## src/rtl/ssd_pkg.sv

```systemverilog
`default_nettype none
// ============================================================================
// Module      : ssd_pkg
// Description : Segment patterns, select codes and decode types shared by the
//               seven-segment bus decoder.
// Revision    : 1.0 - initial release
// ============================================================================
package ssd_pkg;

    // Active-low segment patterns on D[7:1] = a..g
    localparam logic [6:0] SS_0     = 7'b0000001;
    localparam logic [6:0] SS_1     = 7'b1001111;
    localparam logic [6:0] SS_2     = 7'b0010010;
    localparam logic [6:0] SS_3     = 7'b0000110;
    localparam logic [6:0] SS_4     = 7'b1001100;
    localparam logic [6:0] SS_5     = 7'b0100100;
    localparam logic [6:0] SS_6     = 7'b0100000;
    localparam logic [6:0] SS_7     = 7'b0001101;
    localparam logic [6:0] SS_8     = 7'b0000000;
    localparam logic [6:0] SS_9     = 7'b0000100;
    localparam logic [6:0] SS_A     = 7'b0001000;
    localparam logic [6:0] SS_B     = 7'b1100000;
    localparam logic [6:0] SS_C     = 7'b0110001;
    localparam logic [6:0] SS_D     = 7'b1000010;
    localparam logic [6:0] SS_E     = 7'b0110000;
    localparam logic [6:0] SS_F     = 7'b0111000;
    localparam logic [6:0] SS_BLANK = 7'b1111111;

    localparam logic [3:0] SEL_IDLE = 4'b1111;
    localparam logic [3:0] SEL_ALL  = 4'b0000;

    typedef struct packed {
        logic       legal;
        logic       blank;
        logic [3:0] nibble;
    } hex_dec_t;

    typedef enum logic [1:0] {
        SK_IDLE   = 2'd0,
        SK_SINGLE = 2'd1,
        SK_ALL    = 2'd2,
        SK_BAD    = 2'd3
    } sel_kind_t;

    function automatic sel_kind_t classify_sel(input logic [3:0] sel);
        sel_kind_t kind;
        case (sel)
            SEL_IDLE:                          kind = SK_IDLE;
            SEL_ALL:                           kind = SK_ALL;
            4'b1110, 4'b1101, 4'b1011, 4'b0111: kind = SK_SINGLE;
            default:                           kind = SK_BAD;
        endcase
        return kind;
    endfunction

endpackage
`default_nettype wire

```

## src/rtl/ssd_bus_decoder_if.sv

```systemverilog
`default_nettype none
// ============================================================================
// Module      : ssd_bus_decoder_if
// Description : Sampled SSD bus plus decoded readback outputs.
// Revision    : 1.0 - initial release
// ============================================================================
interface ssd_bus_decoder_if;

    logic [7:0]  D;
    logic [3:0]  ssd_active;
    logic        clr;
    logic [15:0] value;
    logic [3:0]  digit_valid;
    logic [3:0]  dp;
    logic        err;
    logic        err_sticky;
    logic        frame_done;

    modport slave (
        input  D, ssd_active, clr,
        output value, digit_valid, dp, err, err_sticky, frame_done
    );

    modport master (
        output D, ssd_active, clr,
        input  value, digit_valid, dp, err, err_sticky, frame_done
    );

endinterface
`default_nettype wire

```

## src/rtl/ssd_pattern_to_hex.sv

```systemverilog
`default_nettype none
// ============================================================================
// Module      : ssd_pattern_to_hex
// Description : Combinational active-low 7-segment pattern to hex nibble.
// Revision    : 1.0 - initial release
// ============================================================================
module ssd_pattern_to_hex
    import ssd_pkg::*;
(
    input  logic [6:0] i_pattern,
    output hex_dec_t   o_dec
);

    always_comb begin
        o_dec = '{legal: 1'b1, blank: 1'b0, nibble: 4'h0};
        case (i_pattern)
            SS_0:     o_dec.nibble = 4'h0;
            SS_1:     o_dec.nibble = 4'h1;
            SS_2:     o_dec.nibble = 4'h2;
            SS_3:     o_dec.nibble = 4'h3;
            SS_4:     o_dec.nibble = 4'h4;
            SS_5:     o_dec.nibble = 4'h5;
            SS_6:     o_dec.nibble = 4'h6;
            SS_7:     o_dec.nibble = 4'h7;
            SS_8:     o_dec.nibble = 4'h8;
            SS_9:     o_dec.nibble = 4'h9;
            SS_A:     o_dec.nibble = 4'hA;
            SS_B:     o_dec.nibble = 4'hB;
            SS_C:     o_dec.nibble = 4'hC;
            SS_D:     o_dec.nibble = 4'hD;
            SS_E:     o_dec.nibble = 4'hE;
            SS_F:     o_dec.nibble = 4'hF;
            SS_BLANK: begin
                o_dec.legal = 1'b0;
                o_dec.blank = 1'b1;
            end
            default:  o_dec.legal = 1'b0;
        endcase
    end

endmodule
`default_nettype wire

```

## src/rtl/ssd_bus_decoder.sv

```systemverilog
`default_nettype none
// ============================================================================
// Module      : ssd_bus_decoder
// Description : Readback monitor turning a sampled SSD bus into hex digits.
// Revision    : 1.0 - initial release
// ============================================================================
module ssd_bus_decoder #(
    parameter int STABLE_CYCLES = 4
) (
    input  logic             clk,
    input  logic             rst_n,
    ssd_bus_decoder_if.slave bus
);
    import ssd_pkg::*;

    localparam logic [3:0] c_stable = 4'(STABLE_CYCLES);

    logic [11:0] r_prev;
    logic [3:0]  r_cnt;
    logic [3:0]  w_cnt_next;
    logic [11:0] w_sample;
    logic        w_capture;
    sel_kind_t   w_kind;
    logic [3:0]  w_target;
    logic [3:0]  w_write;
    hex_dec_t    w_dec;
    logic        w_err_next;
    logic [3:0]  w_mask_acc;
    logic        w_frame_next;

    logic [15:0] r_value, w_value_next;
    logic [3:0]  r_valid, w_valid_next;
    logic [3:0]  r_dp,    w_dp_next;
    logic [3:0]  r_mask;
    logic        r_err;
    logic        r_sticky;
    logic        r_frame;

    assign w_sample = {bus.D, bus.ssd_active};

    always_comb begin
        w_cnt_next = r_cnt;
        if (bus.ssd_active == SEL_IDLE)
            w_cnt_next = 4'd0;
        else if (w_sample != r_prev)
            w_cnt_next = 4'd1;
        else if (r_cnt < c_stable)
            w_cnt_next = r_cnt + 4'd1;
    end

    // Only the edge that reaches the threshold captures, so a long dwell yields one capture
    assign w_capture = (w_cnt_next == c_stable) && (r_cnt != c_stable);

    assign w_kind = classify_sel(bus.ssd_active);

    always_comb begin
        w_target = 4'h0;
        case (w_kind)
            SK_SINGLE: w_target = ~bus.ssd_active;
            SK_ALL:    w_target = 4'hF;
            default:   w_target = 4'h0;
        endcase
    end

    assign w_write = w_capture ? w_target : 4'h0;

    ssd_pattern_to_hex u_pattern_to_hex (
        .i_pattern (bus.D[7:1]),
        .o_dec     (w_dec)
    );

    assign w_err_next = w_capture &&
                        ((w_kind == SK_BAD) ||
                         ((w_target != 4'h0) && !w_dec.legal && !w_dec.blank));

    always_comb begin
        w_value_next = r_value;
        w_valid_next = r_valid;
        w_dp_next    = r_dp;
        for (int k = 0; k < 4; k++) begin
            if (w_write[k]) begin
                if (w_dec.legal) begin
                    w_value_next[4*k +: 4] = w_dec.nibble;
                    w_valid_next[k]        = 1'b1;
                    w_dp_next[k]           = ~bus.D[0];
                end else if (w_dec.blank) begin
                    w_value_next[4*k +: 4] = 4'h0;
                    w_valid_next[k]        = 1'b0;
                    w_dp_next[k]           = ~bus.D[0];
                end else begin
                    w_valid_next[k]        = 1'b0;
                end
            end
        end
    end

    // clr empties the mask first so a same-cycle capture still counts toward the next frame
    assign w_mask_acc   = (bus.clr ? 4'h0 : r_mask) | w_write;
    assign w_frame_next = &w_mask_acc;

    always_ff @(posedge clk or negedge rst_n) begin
        if (!rst_n) begin
            r_prev   <= 12'h000;
            r_cnt    <= 4'd0;
            r_value  <= 16'h0000;
            r_valid  <= 4'h0;
            r_dp     <= 4'h0;
            r_mask   <= 4'h0;
            r_err    <= 1'b0;
            r_sticky <= 1'b0;
            r_frame  <= 1'b0;
        end else begin
            r_prev   <= w_sample;
            r_cnt    <= w_cnt_next;
            r_value  <= w_value_next;
            r_valid  <= w_valid_next;
            r_dp     <= w_dp_next;
            r_mask   <= w_frame_next ? 4'h0 : w_mask_acc;
            r_err    <= w_err_next;
            r_sticky <= w_err_next | (r_sticky & ~bus.clr);
            r_frame  <= w_frame_next;
        end
    end

    assign bus.value       = r_value;
    assign bus.digit_valid = r_valid;
    assign bus.dp          = r_dp;
    assign bus.err         = r_err;
    assign bus.err_sticky  = r_sticky;
    assign bus.frame_done  = r_frame;

endmodule
`default_nettype wire

```

## src/flat_wrapper.sv

```systemverilog
// flat-port wrapper written by rule: the top's interface ports become plain ports
module ssd_bus_decoder_flat import ssd_pkg::*;
#(
    parameter int STABLE_CYCLES = 4
)
  (clk, rst_n, bus_D, bus_ssd_active, bus_clr, bus_value, bus_digit_valid, bus_dp, bus_err, bus_err_sticky, bus_frame_done);
  ssd_bus_decoder_if bus_i ();
  input  logic clk;
  input  logic rst_n;
  input wire logic [$bits(bus_i.D)-1:0] bus_D;
  input wire logic [$bits(bus_i.ssd_active)-1:0] bus_ssd_active;
  input wire logic [$bits(bus_i.clr)-1:0] bus_clr;
  output wire logic [$bits(bus_i.value)-1:0] bus_value;
  output wire logic [$bits(bus_i.digit_valid)-1:0] bus_digit_valid;
  output wire logic [$bits(bus_i.dp)-1:0] bus_dp;
  output wire logic [$bits(bus_i.err)-1:0] bus_err;
  output wire logic [$bits(bus_i.err_sticky)-1:0] bus_err_sticky;
  output wire logic [$bits(bus_i.frame_done)-1:0] bus_frame_done;
  assign bus_i.D = bus_D;
  assign bus_i.ssd_active = bus_ssd_active;
  assign bus_i.clr = bus_clr;
  assign bus_value = bus_i.value;
  assign bus_digit_valid = bus_i.digit_valid;
  assign bus_dp = bus_i.dp;
  assign bus_err = bus_i.err;
  assign bus_err_sticky = bus_i.err_sticky;
  assign bus_frame_done = bus_i.frame_done;
  ssd_bus_decoder #(.STABLE_CYCLES(STABLE_CYCLES)) u_core (.clk(clk), .rst_n(rst_n), .bus(bus_i));
endmodule
```

## config.mk

```make
export PLATFORM = ihp-sg13g2
export DESIGN_NAME = ssd_bus_decoder_flat
export DESIGN_NICKNAME = d
export VERILOG_FILES = /design/src/rtl/ssd_pkg.sv /design/src/rtl/ssd_bus_decoder_if.sv /design/src/rtl/ssd_pattern_to_hex.sv /design/src/rtl/ssd_bus_decoder.sv /design/src/flat_wrapper.sv
export SDC_FILE = /design/constraint.sdc
export NUM_CORES = 1
export LEC_CHECK = 0
export ABC_CLOCK_PERIOD_IN_PS = 2100
export BUFFER_PORTS_ARGS = -buffer_cell sg13g2_buf_4
export CAP_MARGIN = 20
export CORE_MARGIN = 17
export CORE_UTILIZATION = 61
export DETAILED_ROUTE_END_ITERATION = 16
export GPL_ROUTABILITY_DRIVEN = 0
export GPL_TIMING_DRIVEN = 0
export PLACE_DENSITY = 0.94
export SYNTH_ARGS = -nofsm -noshare
export SYNTH_HDL_FRONTEND = slang
export SYNTH_SLANG_ARGS = --single-unit
```

## constraint.sdc

```tcl
create_clock -name clk -period 2.1 [get_ports clk]
set_input_delay 0 -clock clk [delete_from_list [all_inputs] [get_ports clk]]
set_output_delay 0 -clock clk [all_outputs]
set_load 0.02 [all_outputs]
```

## ihp-sg13g2_excerpts/config.mk

```make
# Excerpt of ihp-sg13g2/config.mk
# The design's config.mk overrides what is set with ?=.
export DONT_USE_CELLS += \
sg13g2_lgcp_1 \
sg13g2_sighold \
sg13g2_slgcp_1 \
sg13g2_dfrbp_2
export IO_PLACER_V ?= Metal2
export IO_PLACER_H ?= Metal3
export MIN_ROUTING_LAYER    ?= Metal2
export MAX_ROUTING_LAYER    ?= Metal5
```

## ihp-sg13g2_excerpts/tech.lef

```lef
# Excerpt of ihp-sg13g2/lef/sg13g2_tech.lef
LAYER Metal1
  TYPE ROUTING ;
  DIRECTION HORIZONTAL ;
  PITCH 0.42 ;
  WIDTH 0.16 ;
END Metal1
LAYER Metal2
  TYPE ROUTING ;
  DIRECTION VERTICAL ;
  PITCH 0.48 ;
  WIDTH 0.20 ;
END Metal2
LAYER Metal3
  TYPE ROUTING ;
  DIRECTION HORIZONTAL ;
  PITCH 0.42 ;
  WIDTH 0.20 ;
END Metal3
LAYER Metal4
  TYPE ROUTING ;
  DIRECTION VERTICAL ;
  PITCH 0.48 ;
  WIDTH 0.20 ;
END Metal4
LAYER Metal5
  TYPE ROUTING ;
  DIRECTION HORIZONTAL ;
  PITCH 0.42 ;
  WIDTH 0.20 ;
END Metal5
# Excerpt of ihp-sg13g2/lef/sg13g2_stdcell.lef
SITE CoreSite
  CLASS CORE ;
  SIZE 0.48 BY 3.78 ;
END CoreSite
```

## ihp-sg13g2_excerpts/setRC.tcl

```tcl
# Excerpt of ihp-sg13g2/setRC.tcl
# kohm/um and pF/um, for estimates until the routed wires are extracted.
set_layer_rc -layer Metal2 -resistance 2.53519E-03 -capacitance 1.69121E-04
set_layer_rc -layer Metal3 -resistance 1.54329E-03 -capacitance 1.82832E-04
set_layer_rc -layer Metal4 -resistance 6.31424E-04 -capacitance 1.66454E-04
set_layer_rc -layer Metal5 -resistance 6.84051E-04 -capacitance 8.57431E-05
set_wire_rc -signal -resistance 2.07259E-03 -capacitance 1.73072E-04
set_wire_rc -clock -resistance 2.48603E-03 -capacitance 1.44812E-04
```

## ihp-sg13g2_excerpts/cells.lib

```liberty
/* Excerpt of the cell library that the flow read, with its values unchanged. It holds, for a
   selection of cell families, the type with the most instances after synthesis of the first run.
   Some cells of the worst setup path after synthesis of the first run are included. Delay tables
   are given for some arcs of that path, cut to the rows and columns near its slews and loads. Where
   several tables fit an arc's edges, the slowest sets its delay; tables that set no delay on this
   path are left out. The other tables are samples, cut to their first index points. Other cells,
   attributes and tables are omitted. */
/* ihp-sg13g2/lib/sg13g2_stdcell_typ_1p20V_25C.lib */
library (sg13g2_stdcell_typ_1p20V_25C) {
  delay_model : table_lookup;
  capacitive_load_unit (1,pf);
  leakage_power_unit : "1pW";
  time_unit : "1ns";
  voltage_unit : "1V";
  input_threshold_pct_fall : 50;
  input_threshold_pct_rise : 50;
  nom_temperature : 25;
  nom_voltage : 1.2;
  output_threshold_pct_fall : 50;
  output_threshold_pct_rise : 50;
  slew_lower_threshold_pct_fall : 20;
  slew_lower_threshold_pct_rise : 20;
  slew_upper_threshold_pct_fall : 80;
  slew_upper_threshold_pct_rise : 80;
  operating_conditions (sg13g2_stdcell_typ_1p20V_25C) {
    process : 1;
    temperature : 25;
    voltage : 1.2;
  }
  lu_table_template (TIMING_DELAY_7x7ds1) {
    variable_1 : input_net_transition;
    variable_2 : total_output_net_capacitance;
  }
  power_lut_template (passive_POWER_7x1ds1) {
    variable_1 : input_transition_time;
  }
  cell (sg13g2_a21oi_1) {
    area : 9.072;
    cell_leakage_power : 114.477;
    pin (Y) {
      direction : "output";
      function : "!((A1*A2)+B1)";
      max_capacitance : 0.3;
    }
    pin (A1) {
      direction : "input";
      capacitance : 0.00301392;
      rise_capacitance : 0.00298592;
      fall_capacitance : 0.00304192;
    }
    pin (A2) {
      direction : "input";
      capacitance : 0.00304949;
      rise_capacitance : 0.00309582;
      fall_capacitance : 0.00300316;
    }
    pin (B1) {
      direction : "input";
      capacitance : 0.00287829;
      rise_capacitance : 0.0029488;
      fall_capacitance : 0.00280779;
    }
  }
  cell (sg13g2_a22oi_1) {
    area : 10.8486;
    pin (Y) {
      direction : "output";
      function : "!((A1*A2)+(B1*B2))";
      max_capacitance : 0.3;
      timing () {
        related_pin : "A1";
        timing_sense : negative_unate;
        timing_type : combinational;
        when : "(A2 * B1)";
        cell_fall (TIMING_DELAY_7x7ds1) {
          index_1 ("0.174, 0.3294");
          index_2 ("0.001, 0.0234, 0.039");
          values ( \
            "0.0964667, 0.219119, 0.286968", \
            "0.125164, 0.278817, 0.357611" \
          );
        }
      }
    }
    pin (A1) {
      direction : "input";
      capacitance : 0.00310361;
      rise_capacitance : 0.00308057;
      fall_capacitance : 0.00312665;
    }
    pin (A2) {
      direction : "input";
      capacitance : 0.00309569;
      rise_capacitance : 0.00314706;
      fall_capacitance : 0.00304433;
    }
    pin (B1) {
      direction : "input";
      capacitance : 0.00303787;
      rise_capacitance : 0.00317505;
      fall_capacitance : 0.0029007;
    }
    pin (B2) {
      direction : "input";
      capacitance : 0.00301539;
      rise_capacitance : 0.00307879;
      fall_capacitance : 0.002952;
    }
  }
  cell (sg13g2_dfrbpq_1) {
    area : 48.9888;
    cell_leakage_power : 510.516;
    pin (Q) {
      direction : "output";
      function : "IQ";
      max_capacitance : 0.3;
      timing () {
        related_pin : "CLK";
        timing_sense : non_unate;
        timing_type : rising_edge;
        cell_fall (TIMING_DELAY_7x7ds1) {
          index_1 ("0.0186, 0.0966");
          index_2 ("0.001, 0.0234");
          values ( \
            "0.154285, 0.209118", \
            "0.191894, 0.246853" \
          );
        }
      }
    }
    pin (CLK) {
      direction : "input";
      capacitance : 0.00276968;
      rise_capacitance : 0.00296935;
      fall_capacitance : 0.00253673;
      internal_power () {
        rise_power (passive_POWER_7x1ds1) {
          index_1 ("0.0186, 0.0966, 0.174");
          values ( \
            "0.0110468, 0.0106605, 0.0106869" \
          );
        }
      }
    }
    pin (D) {
      direction : "input";
      capacitance : 0.00141962;
      rise_capacitance : 0.00140953;
      fall_capacitance : 0.00142972;
    }
    pin (RESET_B) {
      direction : "input";
      capacitance : 0.00508666;
      rise_capacitance : 0.00509659;
      fall_capacitance : 0.00507838;
    }
    ff (IQ,IQN) {
      clear : "RESET_B'";
      clocked_on : "CLK";
      next_state : "D";
    }
  }
  cell (sg13g2_nand2_1) {
    area : 7.2576;
    cell_leakage_power : 81.2456;
    pin (Y) {
      direction : "output";
      function : "!(A*B)";
      max_capacitance : 0.3;
    }
    pin (A) {
      direction : "input";
      capacitance : 0.00288593;
      rise_capacitance : 0.00292764;
      fall_capacitance : 0.00284422;
    }
    pin (B) {
      direction : "input";
      capacitance : 0.00297812;
      rise_capacitance : 0.00309603;
      fall_capacitance : 0.0028602;
    }
  }
  cell (sg13g2_nand3_1) {
    area : 9.072;
    pin (Y) {
      direction : "output";
      function : "!(A*B*C)";
      max_capacitance : 0.3;
      timing () {
        related_pin : "B";
        timing_sense : negative_unate;
        timing_type : combinational;
        cell_fall (TIMING_DELAY_7x7ds1) {
          index_1 ("0.0966, 0.174, 0.3294");
          index_2 ("0.001, 0.0234, 0.039");
          values ( \
            "0.0793009, 0.223065, 0.316535", \
            "0.0964369, 0.254611, 0.349713", \
            "0.119542, 0.308527, 0.411013" \
          );
        }
      }
    }
    pin (A) {
      direction : "input";
      capacitance : 0.00287977;
      rise_capacitance : 0.00291574;
      fall_capacitance : 0.0028438;
    }
    pin (B) {
      direction : "input";
      capacitance : 0.00300949;
      rise_capacitance : 0.00311491;
      fall_capacitance : 0.00290407;
    }
    pin (C) {
      direction : "input";
      capacitance : 0.00297917;
      rise_capacitance : 0.00310025;
      fall_capacitance : 0.00285809;
    }
  }
  cell (sg13g2_nor2_1) {
    area : 7.2576;
    pin (Y) {
      direction : "output";
      function : "!(A+B)";
      max_capacitance : 0.3;
      timing () {
        related_pin : "A";
        timing_sense : negative_unate;
        timing_type : combinational;
        cell_fall (TIMING_DELAY_7x7ds1) {
          index_1 ("0.0966, 0.174, 0.3294");
          index_2 ("0.001, 0.0234");
          values ( \
            "0.0514367, 0.123247", \
            "0.0665129, 0.158645", \
            "0.0866908, 0.21205" \
          );
        }
      }
    }
    pin (A) {
      direction : "input";
      capacitance : 0.00304068;
      rise_capacitance : 0.00301218;
      fall_capacitance : 0.00306918;
    }
    pin (B) {
      direction : "input";
      capacitance : 0.00291906;
      rise_capacitance : 0.00299277;
      fall_capacitance : 0.00284534;
    }
  }
  cell (sg13g2_nor4_2) {
    area : 21.7728;
    pin (Y) {
      direction : "output";
      function : "!(A+B+C+D)";
      max_capacitance : 0.6;
      timing () {
        related_pin : "A";
        timing_sense : negative_unate;
        timing_type : combinational;
        cell_rise (TIMING_DELAY_7x7ds1) {
          index_1 ("0.0186, 0.0966, 0.174");
          index_2 ("0.001, 0.0468");
          values ( \
            "0.111204, 0.386114", \
            "0.13666, 0.41212", \
            "0.153314, 0.431654" \
          );
        }
      }
      timing () {
        related_pin : "B";
        timing_sense : negative_unate;
        timing_type : combinational;
        cell_rise (TIMING_DELAY_7x7ds1) {
          index_1 ("0.0186, 0.0966, 0.174");
          index_2 ("0.001, 0.0468");
          values ( \
            "0.106402, 0.381209", \
            "0.131772, 0.407908", \
            "0.148284, 0.429142" \
          );
        }
      }
    }
    pin (A) {
      direction : "input";
      capacitance : 0.00575888;
      rise_capacitance : 0.00569235;
      fall_capacitance : 0.0058254;
    }
    pin (B) {
      direction : "input";
      capacitance : 0.00571716;
      rise_capacitance : 0.00569981;
      fall_capacitance : 0.0057345;
    }
    pin (C) {
      direction : "input";
      capacitance : 0.00567206;
      rise_capacitance : 0.00570015;
      fall_capacitance : 0.00564397;
    }
    pin (D) {
      direction : "input";
      capacitance : 0.00553397;
      rise_capacitance : 0.00571868;
      fall_capacitance : 0.00534926;
    }
  }
  cell (sg13g2_o21ai_1) {
    area : 9.072;
    cell_leakage_power : 126.64;
    pin (Y) {
      direction : "output";
      function : "!((A1+A2)*B1)";
      max_capacitance : 0.3;
    }
    pin (A1) {
      direction : "input";
      capacitance : 0.00337155;
      rise_capacitance : 0.00346418;
      fall_capacitance : 0.00327892;
    }
    pin (A2) {
      direction : "input";
      capacitance : 0.0033406;
      rise_capacitance : 0.00352754;
      fall_capacitance : 0.00315366;
    }
    pin (B1) {
      direction : "input";
      capacitance : 0.00320963;
      rise_capacitance : 0.00329962;
      fall_capacitance : 0.00311964;
    }
  }
  cell (sg13g2_xor2_1) {
    area : 14.5152;
    pin (X) {
      direction : "output";
      function : "(A^B)";
      max_capacitance : 0.3;
      timing () {
        related_pin : "B";
        timing_sense : positive_unate;
        timing_type : combinational;
        when : "!A";
        cell_fall (TIMING_DELAY_7x7ds1) {
          index_1 ("0.0186, 0.0966");
          index_2 ("0.001, 0.0234, 0.039");
          values ( \
            "0.0809645, 0.141876, 0.177067", \
            "0.112178, 0.174534, 0.210026" \
          );
        }
      }
    }
    pin (A) {
      direction : "input";
      capacitance : 0.00574527;
      rise_capacitance : 0.00581365;
      fall_capacitance : 0.00567688;
    }
    pin (B) {
      direction : "input";
      capacitance : 0.00513561;
      rise_capacitance : 0.00521677;
      fall_capacitance : 0.00505445;
    }
  }
}
```

## Use of the excerpt's cells after synthesis of the first run

Instances and area:

| library cell | number | area of all instances (µm²) |
|---|---|---|
| dfrbpq_1 | 47 | 2,302.5 |
| a21oi_1 | 24 | 217.7 |
| nand2_1 | 20 | 145.2 |
| o21ai_1 | 19 | 172.4 |
| nor2_1 | 19 | 137.9 |
| xor2_1 | 11 | 159.7 |
| nand3_1 | 9 | 81.6 |
| a22oi_1 | 5 | 54.2 |
| nor4_2 | 3 | 65.3 |
| other types (26) | 104 | 1,221.1 |
| total | 261 | 4,557.6 |

## Cell delays on the worst setup path before layout of the first run

OpenSTA, ideal clock, no wires.

| launch | value |
|---|---|
| path kind | register to register |
| clock arrival at the launching flip-flop | 0.0000 ns |

Arcs:

| library cell | timing arc | transitions | input transition (ns) | fanout | load (pF) | cell delay (ns) |
|---|---|---|---|---|---|---|
| dfrbpq_1 | CLK->Q | rise->fall | 0.0000 | 1 | 0.0050 | 0.1552 |
| xor2_1 | B->X | fall->fall | 0.0261 | 2 | 0.0088 | 0.1054 |
| nor4_2 | A->Y | fall->rise | 0.0728 | 3 | 0.0088 | 0.1755 |
| nand3_1 | B->Y | rise->fall | 0.1386 | 4 | 0.0144 | 0.1794 |
| nor4_2 | B->Y | fall->rise | 0.1535 | 7 | 0.0259 | 0.2962 |
| a22oi_1 | A1->Y | rise->fall | 0.2783 | 2 | 0.0089 | 0.1663 |
| nor3_2 | A->Y | fall->rise | 0.1205 | 4 | 0.0104 | 0.1423 |
| nor2_1 | A->Y | rise->fall | 0.1072 | 1 | 0.0014 | 0.0549 |

| at the end point | value |
|---|---|
| data arrival time | 1.2753 ns |
| required time | 1.9776 ns |
| setup slack | 0.7024 ns |

==> impl_results.md, run 1 <==
- Status: complete, no violations
- FF-to-FF Start: u_core.r_prev[4]
- Number of warnings issued by yosys: 1
- RSZ-0062 raised after global routing: no
- Cell Area, Synth: 4560 sq um
- Worst EP required: 2.21 ns
- Min Clock Period, post-route: 1.99 ns
- Final nets: 363
- Starting Density: 0.638
- Clock Pin Slew Worst Setup and Hold Paths: 0.04 ns
- Worst-case reg-to-reg path depth: 7
- Synth top area cells: dfrbpq_1 51%, a21oi_1 4.8%, mux2_1 4.4%
- Die W: 120 microns
- Number of global-route vias before repair: 2,163
- Setup WS post-layout: 0.110 ns
- Antenna diode count: 0
- Fin Setup TNS: 0 ns
- Initial DRC count: 255
- Htree depth: 3
- Via count: 2,257
- Worst-path fanout max: 8
- Sequential area share after synthesis: 0.505
- Layout cell share with drive strength beyond 1: 0.210
- Max clock buf depth: 2
- Initial antenna violation count: 0
- Post-DP HPWL: 6780 microns
- CTS buffer count: 9
- Place WS: 0.234 ns
- Yosys reg bits: 47
- DRC violations left: 0
- Most frequent CP cell: buf_1
- Grt total ovfl: 0
- Post-Synthesis Cells: 261
- Worst path cell trace: dlygate4sd3_1 > buf_4 > buf_1 > buf_1 > nor2b_1 > a22oi_1 > nor3_1 > nor4_1 > nand3_1 > buf_1 > buf_1 > o21ai_1 > and4_1
- Reg2Reg Setup Slack: 0.58 ns
- Syn nets: 276
- WL/cell: 25.9 microns
- Crit path max-delay family: buffers and inverters
- Area growth syn-to-layout: 24.4%
- Total Wirelength: 9000 microns
- CP Buf/Inv Count: 6
- DRT Pass-1 Iters: 5
- Die height: 120 microns
- Core area: 7150 sq um
- Cell taking the most area after synthesis: dfrbpq_1
- Fmax: 503 MHz
- Vias per Instance: 6.50
- Number of buffers added on ports: 41
- TritonCTS clock tree: built
- Placed cell count: 321
- CTS Root Cell: buf_4
- Latest clock arrival within the worst-skew pair: 0.23 ns
- First-pass GRT wire length: 14,300 microns
- Gr usage total: 0.0897
- Setup violators final: 0
- Worst-Margin Slew: 0.316 ns
- Worst hold path type: input pin to asynchronous set/reset pin
- Maxcap violations: 0
- CP arrival: 2.10 ns
- Pwr/cell area: 301 nW/um^2
- Die area: 14,500 sq um
- WS Path Type: input pin to register
- FILL cells: 292
- P_leak: 136 nW
- Worst Setup Start Kind: input pin
- Floorplan row count: 22
- Clk sinks: 47
- Maximum VDD drop: 2160 uV
- Fin crit share: 0.947
- Hold Vio Cnt, Final: 0
- Pins over their fanout limit: 0
- Commonest non-fill, non-tap cells in the layout: 56 x buf_4, 47 x dfrbpq_1, 28 x buf_1
- Largest net degree at the start of global routing: 9
- # Taps: 0
- Antenna viol nets, final: 0
- Synth top area share: 0.505
- Worst clock skew: 0.00340 ns
- Max Slew Vio Count: 0
- CP max stage cell: dlygate4sd3_1
- Final cell count without fillers: 347
- Slowest cell delay on critical path: 0.36 ns
- Synth cell types: 35
- Worst slew margin: 0.874
- Crit Reg-Reg Endpoint: u_core.bus.digit_valid[2]
- Worst setup EP type: register
- Post-synthesis average cell area: 17.5 sq um
- Commonest non-fill, non-tap cell in the layout: buf_4
- IO Pins: 42
## worst register-to-register path, stage by stage (launching register included)
cell,delay (ns)
dfrbpq_1,0.19
xnor2_1,0.12
and4_2,0.23
nand3_1,0.20
nor4_2,0.24
buf_2,0.16
buf_1,0.10
mux2_2,0.17
## area by class of cell
type | count | area [sq um] | area share
flip-flops and latches | 47 | 2300 | 0.406
multi-input cells | 188 | 1990 | 0.351
repair buffers | 76 | 969 | 0.171
plain buffers | 16 | 216 | 0.0381
clock buffers | 9 | 131 | 0.0230
inverters | 10 | 54.4 | 0.00960
clock inverters | 1 | 5.44 | 0.000960
## how the worst max path moves through the flow
stage / from / endpoint / slack (ns) / cells after the start
after floorplan: u_core.r_prev[2] / u_core.r_mask[0] / 0.70 / 7
after global placement: bus_D[4] / u_core.bus.err / 0.43 / 10
after global routing: bus_D[3] / u_core.bus.dp[1] / 0.006 / 13
after CTS: bus_D[4] / u_core.bus.err / 0.11 / 13
final: bus_D[3] / u_core.bus.err / 0.11 / 13
after detailed placement: bus_D[4] / u_core.bus.err / 0.23 / 12
## per-stage QoR
| stage | area (sq um) | power (mW) | util | hold slack (ns) |
|---|---|---|---|---|
| after global placement | 5150 | 1.34 | 0.721 | 0.0959 |
| final | 5670 | 1.71 | 0.794 | 0.235 |
| after floorplan | 4560 | 1.30 | - | 0.0322 |
| after detailed placement | 5290 | 1.36 | 0.740 | 0.0962 |
| after global routing | 5670 | 1.76 | 0.794 | 0.212 |
| after CTS | 5640 | 1.71 | 0.789 | 0.224 |
## timing repair
action / CTS / global route
resized for setup: 0 / 2
endpoints found under the hold margin: 14 / 0
endpoints found under the setup margin: 0 / 14
hold buffers: 13 / 0
setup buffers: 0 / 3
## Yosys cell counts
cell type	count
nand2_1	20
a21oi_1	24
a21o_1	3
nor4_1	5
dfrbpq_1	47
and4_2	3
mux2_1	11
nor2b_1	9
nand3b_1	2
a221oi_1	1
inv_1	10
nor3_1	11
buf_4	6
xnor2_1	6
nand2b_1	2
nand2_2	1
and2_1	10
buf_1	7
and4_1	2
or4_2	1
buf_2	1
nor4_2	3
nand4_1	3
o21ai_1	19
nor2_1	19
nor3_2	1
or2_1	3
a22oi_1	5
mux2_2	1
buf_8	1
nand3_1	9
or3_2	1
buf_16	1
and3_1	2
xor2_1	11
## registers in the layout, indices dropped and copies added, names as in the netlist, 4 cells and up
signal and flops:
u_core.bus.digit_valid 4, u_core.bus.dp 4, u_core.bus.value 16, u_core.r_cnt 4, u_core.r_mask 4, u_core.r_prev 12
## logic make-up (layout without fill, tap and decap cells)
group                  Yosys count  count (layout)  share of synthesized area
AND/OR/NAND/NOR                107             107                      0.224
XOR/XNOR                        17              17                     0.0541
buffers and inverters           26             112                     0.0593
multiplexers                    12              12                     0.0482
flip-flops                      47              47                      0.505
AO/OA/AOI/OAI                   52              52                      0.109
## power by group
| group | internal (mW) | total, mW | switching [mW] |
|---|---|---|---|
| Combinational | 0.0709 | 0.155 | 0.0840 |
| Sequential | 1.20 | 1.21 | 0.00333 |
| Clock | 0.159 | 0.348 | 0.189 |
| Total | 1.43 | 1.71 | 0.276 |
## metal layers
layer | global-route usage | wire (microns)
Metal2 | 0.251 | 5020
Metal3 | 0.120 | 3360
Metal4 | 0.00493 | 625
Metal5 | 0 | 0
Power figures use the tool's default switching activity.
==> run 2: changes to the inputs <==
--- a/config.mk
+++ b/config.mk
@@ -13,7 +13,8 @@
 export DETAILED_ROUTE_END_ITERATION = 16
 export GPL_ROUTABILITY_DRIVEN = 0
 export GPL_TIMING_DRIVEN = 0
-export PLACE_DENSITY = 0.94
+export PLACE_DENSITY_LB_ADDON = 0.15
 export SYNTH_ARGS = -nofsm -noshare
 export SYNTH_HDL_FRONTEND = slang
 export SYNTH_SLANG_ARGS = --single-unit
+export TNS_END_PERCENT = 10
==> run 2 against run 1 <==
Against the previous run:
- sequential power about the same
- clock power is essentially flat
- flip-flop and latch count stayed put
- fmax is 2.7% higher
- critical endpoint unchanged
- sequential share of layout area about the same
==> impl_results.md, run 2 (synthesis results as in run 1) <==
- Status: complete, no violations
- Hold Vio Cnt, Final: 0
- Crit Reg-Reg Endpoint: u_core.r_mask[0]
- Vias per Instance: 6.30
- Pwr/cell area: 300 nW/um^2
- Setup violators final: 0
- Worst EP required: 2.21 ns
- CP arrival: 2.04 ns
- Worst-path fanout max: 8
- CP max stage cell: dlygate4sd3_1
- CP Buf/Inv Count: 6
- Reg power frac: 0.707
- Worst-case reg-to-reg path depth: 9
- Largest net degree at the start of global routing: 9
- Metal3 WL post-DR: 3520 microns
- CTS buffer count: 9
- Comb power frac: 0.089
- Worst clock skew: 0.00544 ns
- Worst hold path type: input pin to asynchronous set/reset pin
- Number of global-route vias before repair: 2,257
- Worst-Margin Slew: 0.250 ns
- Metal4 WL: 473 microns
- Clock power share: 0.203
- Die W: 120 microns
- # Taps: 0
- Antenna diode count: 0
- Commonest non-fill, non-tap cells in the layout: 56 x buf_4, 47 x dfrbpq_1, 27 x buf_1
- Layout cell share with drive strength beyond 1: 0.214
- DRC violations left: 0
- Min Clock Period, post-route: 1.94 ns
- Core area: 7150 sq um
- Htree depth: 3
- Number of buffers added on ports: 41
- Most frequent CP cell: buf_1
- Worst Setup Start Kind: input pin
- Fmax: 516 MHz
- Initial antenna violation count: 0
- Reg2Reg Setup Slack: 0.54 ns
- Post-DP HPWL: 6670 microns
- P_leak: 136 nW
- Total Wirelength: 8730 microns
- First-pass GRT wire length: 14,100 microns
- CTS Root Cell: buf_4
- Sw Ratio: 0.160
- CP endpoint: u_core.bus.err
- Latest clock arrival within the worst-skew pair: 0.23 ns
- Clk sinks: 47
- Max FFs per register: 16
- Starting Density: 0.638
- Clock Pin Slew Worst Setup and Hold Paths: 0.05 ns
- Floorplan row count: 22
- IO Pins: 42
- Gr usage total: 0.0869
- Antenna viol nets, final: 0
- Via count: 2,179
- Maxcap violations: 0
- Pins over their fanout limit: 0
- WL/cell: 25.2 microns
- Worst path cell trace: dlygate4sd3_1 > buf_4 > buf_2 > buf_1 > or2_1 > a21oi_1 > o21ai_1 > nor2b_2 > nand3_1 > buf_1 > buf_1 > o21ai_1 > and4_1
- Maximum VDD drop: 3620 uV
- Max clock buf depth: 2
- Crit path max-delay family: buffers and inverters
- Area growth syn-to-layout: 24.5%
- Min Hold Slack: 0.0984 ns
- Pint: 1.43 mW
- Commonest non-fill, non-tap cell in the layout: buf_4
- Die area: 14,500 sq um
- WP depth: 13
- WS Path Type: input pin to register
- Die height: 120 microns
- Wl on Metal2: 4730 microns
- Place WS: 0.224 ns
- Grt total ovfl: 0
- Initial DRC count: 243
- Fin crit share: 0.923
- TritonCTS clock tree: built
- Highest metal used: Metal5
- Setup WS post-layout: 0.162 ns
- DRT Pass-1 Iters: 4
- Psw: 272 uW
- Final nets: 362
- Worst slew margin: 0.900
- Worst setup EP type: register
- FF-to-FF Start: u_core.r_cnt[0]
- Max Slew Vio Count: 0
- Slowest cell delay on critical path: 0.36 ns
- Crit path from: bus_D[6]
-- run 2: cell count changes in the layout (fill, tap and decap cells not counted), sizes merged --
| cell | delta |
|---|---|
| buf | -1 |
-- run 2: power groups by stage --
stage               logic (mW)  registers (mW)  clock network, mW
floorplan               0.0776            1.22                  0
global placement         0.122            1.22                  0
detailed placement       0.134            1.22                  0
CTS                      0.150            1.21              0.351
global route             0.167            1.20              0.380
finish                   0.152            1.21              0.347
-- run 2: repair_timing --
item	4_1_cts	5_1_grt
setup buffers	0	3
setup endpoints to repair	0	15
hold endpoints to repair	13	0
resized for setup	0	3
hold buffers	13	0
-- run 2: cell type report --
cell class              count  area, sq um
plain buffers              16          216
clock buffers               9          131
clock inverters             1         5.44
fillers                   288         1470
inverters                  10         54.4
multi-input cells         188         2000
flip-flops and latches     47         2300
repair buffers             75          962
-- run 2: worst register-to-register path, delay by kind of cell, from the launching register on --
kind                   cells  stage delay (ns)
AOI/OAI and AO/OA          1             0.11
DFF                        1             0.21
and+or+nand+nor            6             0.87
buffers and inverters      2             0.26
-- run 2: stage by stage --
stage                     instances  power [mW]  utilization    TNS (ns)  cell area (sq um)
after floorplan                 261        1.30            -           0               4560
after global placement          302        1.34        0.721           0               5150
after detailed placement        320        1.35        0.739           0               5280
after CTS                       343        1.71        0.788           0               5630
after global routing            346        1.75        0.794  -0.0000824               5670
final                           346        1.70        0.794           0               5670
-- run 2: worst min path at each step --
stage | end | slack (ns) | start | cells after the start
after CTS | u_core.r_mask[0] | 0.1 | rst_n | 2
after floorplan | u_core.r_prev[0] | 0.03 | bus_ssd_active[0] | 0
after global placement | u_core.r_prev[9] | 0.1 | bus_D[5] | 1
after global routing | u_core.r_mask[0] | 0.1 | rst_n | 2
after detailed placement | u_core.r_prev[3] | 0.1 | bus_ssd_active[3] | 1
final | u_core.r_mask[0] | 0.1 | rst_n | 2
-- run 2: per-layer routing --
metal   track usage  vias up
Metal3        0.128       86
Metal2        0.231      982
Metal1            -     1109
Metal4            0        2
Metal5            0        -
==> run 3: changes to the inputs <==
--- a/config.mk
+++ b/config.mk
@@ -5,12 +5,13 @@
 export SDC_FILE = /design/constraint.sdc
 export NUM_CORES = 1
 export LEC_CHECK = 0
+export ABC_AREA = 1
 export ABC_CLOCK_PERIOD_IN_PS = 2100
-export BUFFER_PORTS_ARGS = -buffer_cell sg13g2_buf_4
 export CAP_MARGIN = 20
 export CORE_MARGIN = 17
-export CORE_UTILIZATION = 61
+export CORE_UTILIZATION = 65
 export DETAILED_ROUTE_END_ITERATION = 16
+export DONT_BUFFER_PORTS = 1
 export GPL_ROUTABILITY_DRIVEN = 0
 export GPL_TIMING_DRIVEN = 0
 export PLACE_DENSITY_LB_ADDON = 0.15
==> run 3 against run 2 <==
Against the previous run:
- die area decreased by 11%
- first-iteration DRC count is 54% lower
- clock-buffer cell count stayed put
- worst hold slack worse by 0.058 ns
- worst setup slack improved by 0.32 ns
- critical path type is now register to register
- synthesized area is 10% lower
- fmax grew 19%
- sequential share of layout area up 10 points
- largest power group unchanged
==> impl_results.md, run 3 <==
- Metal4 WL: 192 microns
- Simple-gate area share of the yosys netlist: 0.260
- CP Buf/Inv Count: 2
- Post-DP HPWL: 4770 microns
- Fmax: 616 MHz
- Fin crit share: 0.773
- Hold Vio Cnt, Final: 0
- Largest net degree at the start of global routing: 48
- Compound-Gate Fraction of Synth Area: 0.0598
- Worst Setup Start Kind: register
- Post-Synthesis Cells: 244
- P_leak: 116 nW
- Xor-xnor portion of the synthesized cell area: 0.0496
- Crit path from: u_core.r_prev[7]
- DRT Pass-1 Iters: 5
- Post-synth top cells: 50 x nand2_1, 47 x dfrbpq_1, 23 x inv_1, 21 x o21ai_1, 14 x nor3_1
- Die area: 12,900 sq um
- Crit Reg-Reg Endpoint: u_core.bus.value[9]
- CP arrival: 1.71 ns
- Via count: 1,765
- DRC violations left: 0
- Min Hold Slack: 0.0402 ns
- Number of global-route vias before repair: 1,706
- Initial DRC count: 111
- Number of warnings issued by yosys: 1
- Starting Density: 0.688
- CP max stage cell: dfrbpq_1
- Total Wirelength: 6830 microns
- Worst clock skew: 0.00443 ns
- Htree depth: 3
- Sequential area share after synthesis: 0.562
- Layout cell share with drive strength beyond 1: 0.0783
- Max Slew Vio Count: 0
- CP endpoint: u_core.bus.value[9]
- Cell Area, Synth: 4100 sq um
- Vias per Instance: 6.28
- Crit path max-delay family: simple AND/OR/NAND/NOR gates
- Worst-case reg-to-reg path depth: 12
- Status: complete, no violations
- Yosys reg bits: 47
- Largest family of logic cells by synthesized area: simple AND/OR/NAND/NOR gates
- Pwr/cell area: 358 nW/um^2
- Cell taking the most area after synthesis: dfrbpq_1
- TritonCTS clock tree: built
- Most frequent CP cell: nand3_1
- WS Path Type: register to register
- Latest clock arrival within the worst-skew pair: 0.22 ns
- Clk sinks: 47
- Worst-Margin Slew: 0.435 ns
- Synth top area cells: dfrbpq_1 56%, nand2_1 8.9%, o21ai_1 4.7%
- Wl on Metal2: 3720 microns
- Maximum VDD drop: 2320 uV
- Area growth syn-to-layout: 11.2%
- Post-synthesis average cell area: 16.8 sq um
- Synth top area share: 0.562
- Post-CTS Setup Bufs: 0
- Synth Flop Type: dfrbpq_1
- Setup violators final: 0
- Gr usage total: 0.0764
- WL/cell: 24.3 microns
- Initial antenna violation count: 0
- CTS Root Cell: buf_4
- Worst path cell trace: xnor2_1 > nand2_1 > nor2_1 > nand2_2 > nor2b_2 > nand3_1 > nor2_2 > nand3_1 > nand2b_1 > buf_4 > buf_1 > o21ai_1
- Metal3 WL post-DR: 2890 microns
- Commonest non-fill, non-tap cells in the layout: 50 x nand2_1, 47 x dfrbpq_1, 24 x inv_1
- Clock Pin Slew Worst Setup and Hold Paths: 0.05 ns
- Max FFs per register: 16
- Slowest cell delay on critical path: 0.19 ns
- Multiplexer share of the synthesized area: 0.0177
- Final nets: 297
- Maxcap violations: 0
- Reg2Reg Setup Slack: 0.48 ns
- First-pass GRT wire length: 10,700 microns
- Die height: 113 microns
- Antenna viol nets, final: 0
- FF-to-FF Start: u_core.r_prev[7]
- Worst slew margin: 0.827
- Min Clock Period, post-route: 1.62 ns
- Synth cell types: 25
- Top-count cell post-synth: nand2_1
- CTS buffer count: 9
- Floorplan row count: 20
- Hold buffer count at cts: 14
- Antenna diode count: 0
- Die W: 113 microns
- Core area: 5950 sq um
- Worst setup EP type: register
- Max clock buf depth: 2
- Syn nets: 259
- Number of buffers added on ports: 0
- Final Util: 0.765
- IO Pins: 42
- WP depth: 12
- Commonest non-fill, non-tap cell in the layout: nand2_1
- Worst-path fanout max: 8
- # Taps: 0
- Post-CTS Resized: 0
- Pins over their fanout limit: 0
- Worst hold path type: input pin to register
- Fin Setup TNS: 0 ns
- Grt total ovfl: 0
- RSZ-0062 raised after global routing: no
- Worst EP required: 2.19 ns
## run 3: kinds of logic (layout without fill, tap and decap cells)
group	Yosys count	after routing
AO/OA/AOI/OAI	26	26
XOR/XNOR	14	14
buffers and inverters	28	65
flip-flops	47	47
multiplexers	4	4
AND/OR/NAND/NOR	125	125
## run 3: worst reg2reg max path, stage by stage, from the launching register on
cell and delay (ns):
dfrbpq_1 0.19, xnor2_1 0.09, nand2_1 0.06, nor2_1 0.10, nand2_2 0.07, nor2b_2 0.08
nand3_1 0.11, nor2_2 0.13, nand3_1 0.18, nand2b_1 0.13, buf_4 0.09, buf_1 0.14
o21ai_1 0.13
## run 3: report_power, final
group,internal [mW],switching [mW]
logic,0.0364,0.0432
registers,1.21,0.00306
clock network,0.159,0.181
## run 3: stage by stage
| step | area, sq um | instances | worst slack, ns | power [mW] |
|---|---|---|---|---|
| final | 4550 | 281 | 0.477 | 1.63 |
| after floorplan | 4100 | 244 | 0.846 | 1.27 |
| after global placement | 4100 | 244 | 0.696 | 1.27 |
| after CTS | 4500 | 273 | 0.474 | 1.64 |
| after global routing | 4550 | 281 | 0.316 | 1.68 |
| after detailed placement | 4130 | 249 | 0.379 | 1.27 |
## run 3: layout make-up
| cell class | count | area, sq um |
|---|---|---|
| buffer | 5 | 81.6 |
| clock buffer | 9 | 131 |
| clock inverter | 1 | 5.44 |
| fill | 248 | 1400 |
| inverter | 23 | 125 |
| multi-input combinational | 169 | 1590 |
| sequential | 47 | 2300 |
| timing repair buffer | 27 | 323 |
## run 3: routing by layer
metal / GRT usage / vias up / share of wire
Metal5: 0 / - / 0.0041
Metal1: - / 915 / -
Metal4: 0 / 4 / 0.028
Metal2: 0.206 / 798 / 0.54
Metal3: 0.111 / 48 / 0.42
## run 3: worst min path at each step
stage | start | end | slack (ns) | cells past startpoint
floorplan | bus_ssd_active[0] | u_core.r_prev[0] | 0.03 | 0
global placement | bus_D[4] | u_core.r_prev[8] | 0.03 | 0
detailed placement | bus_D[4] | u_core.r_prev[8] | 0.03 | 0
CTS | bus_ssd_active[2] | u_core.r_cnt[3] | 0.03 | 5
global route | bus_ssd_active[2] | u_core.r_cnt[3] | 0.03 | 5
finish | bus_ssd_active[2] | u_core.r_cnt[3] | 0.04 | 5
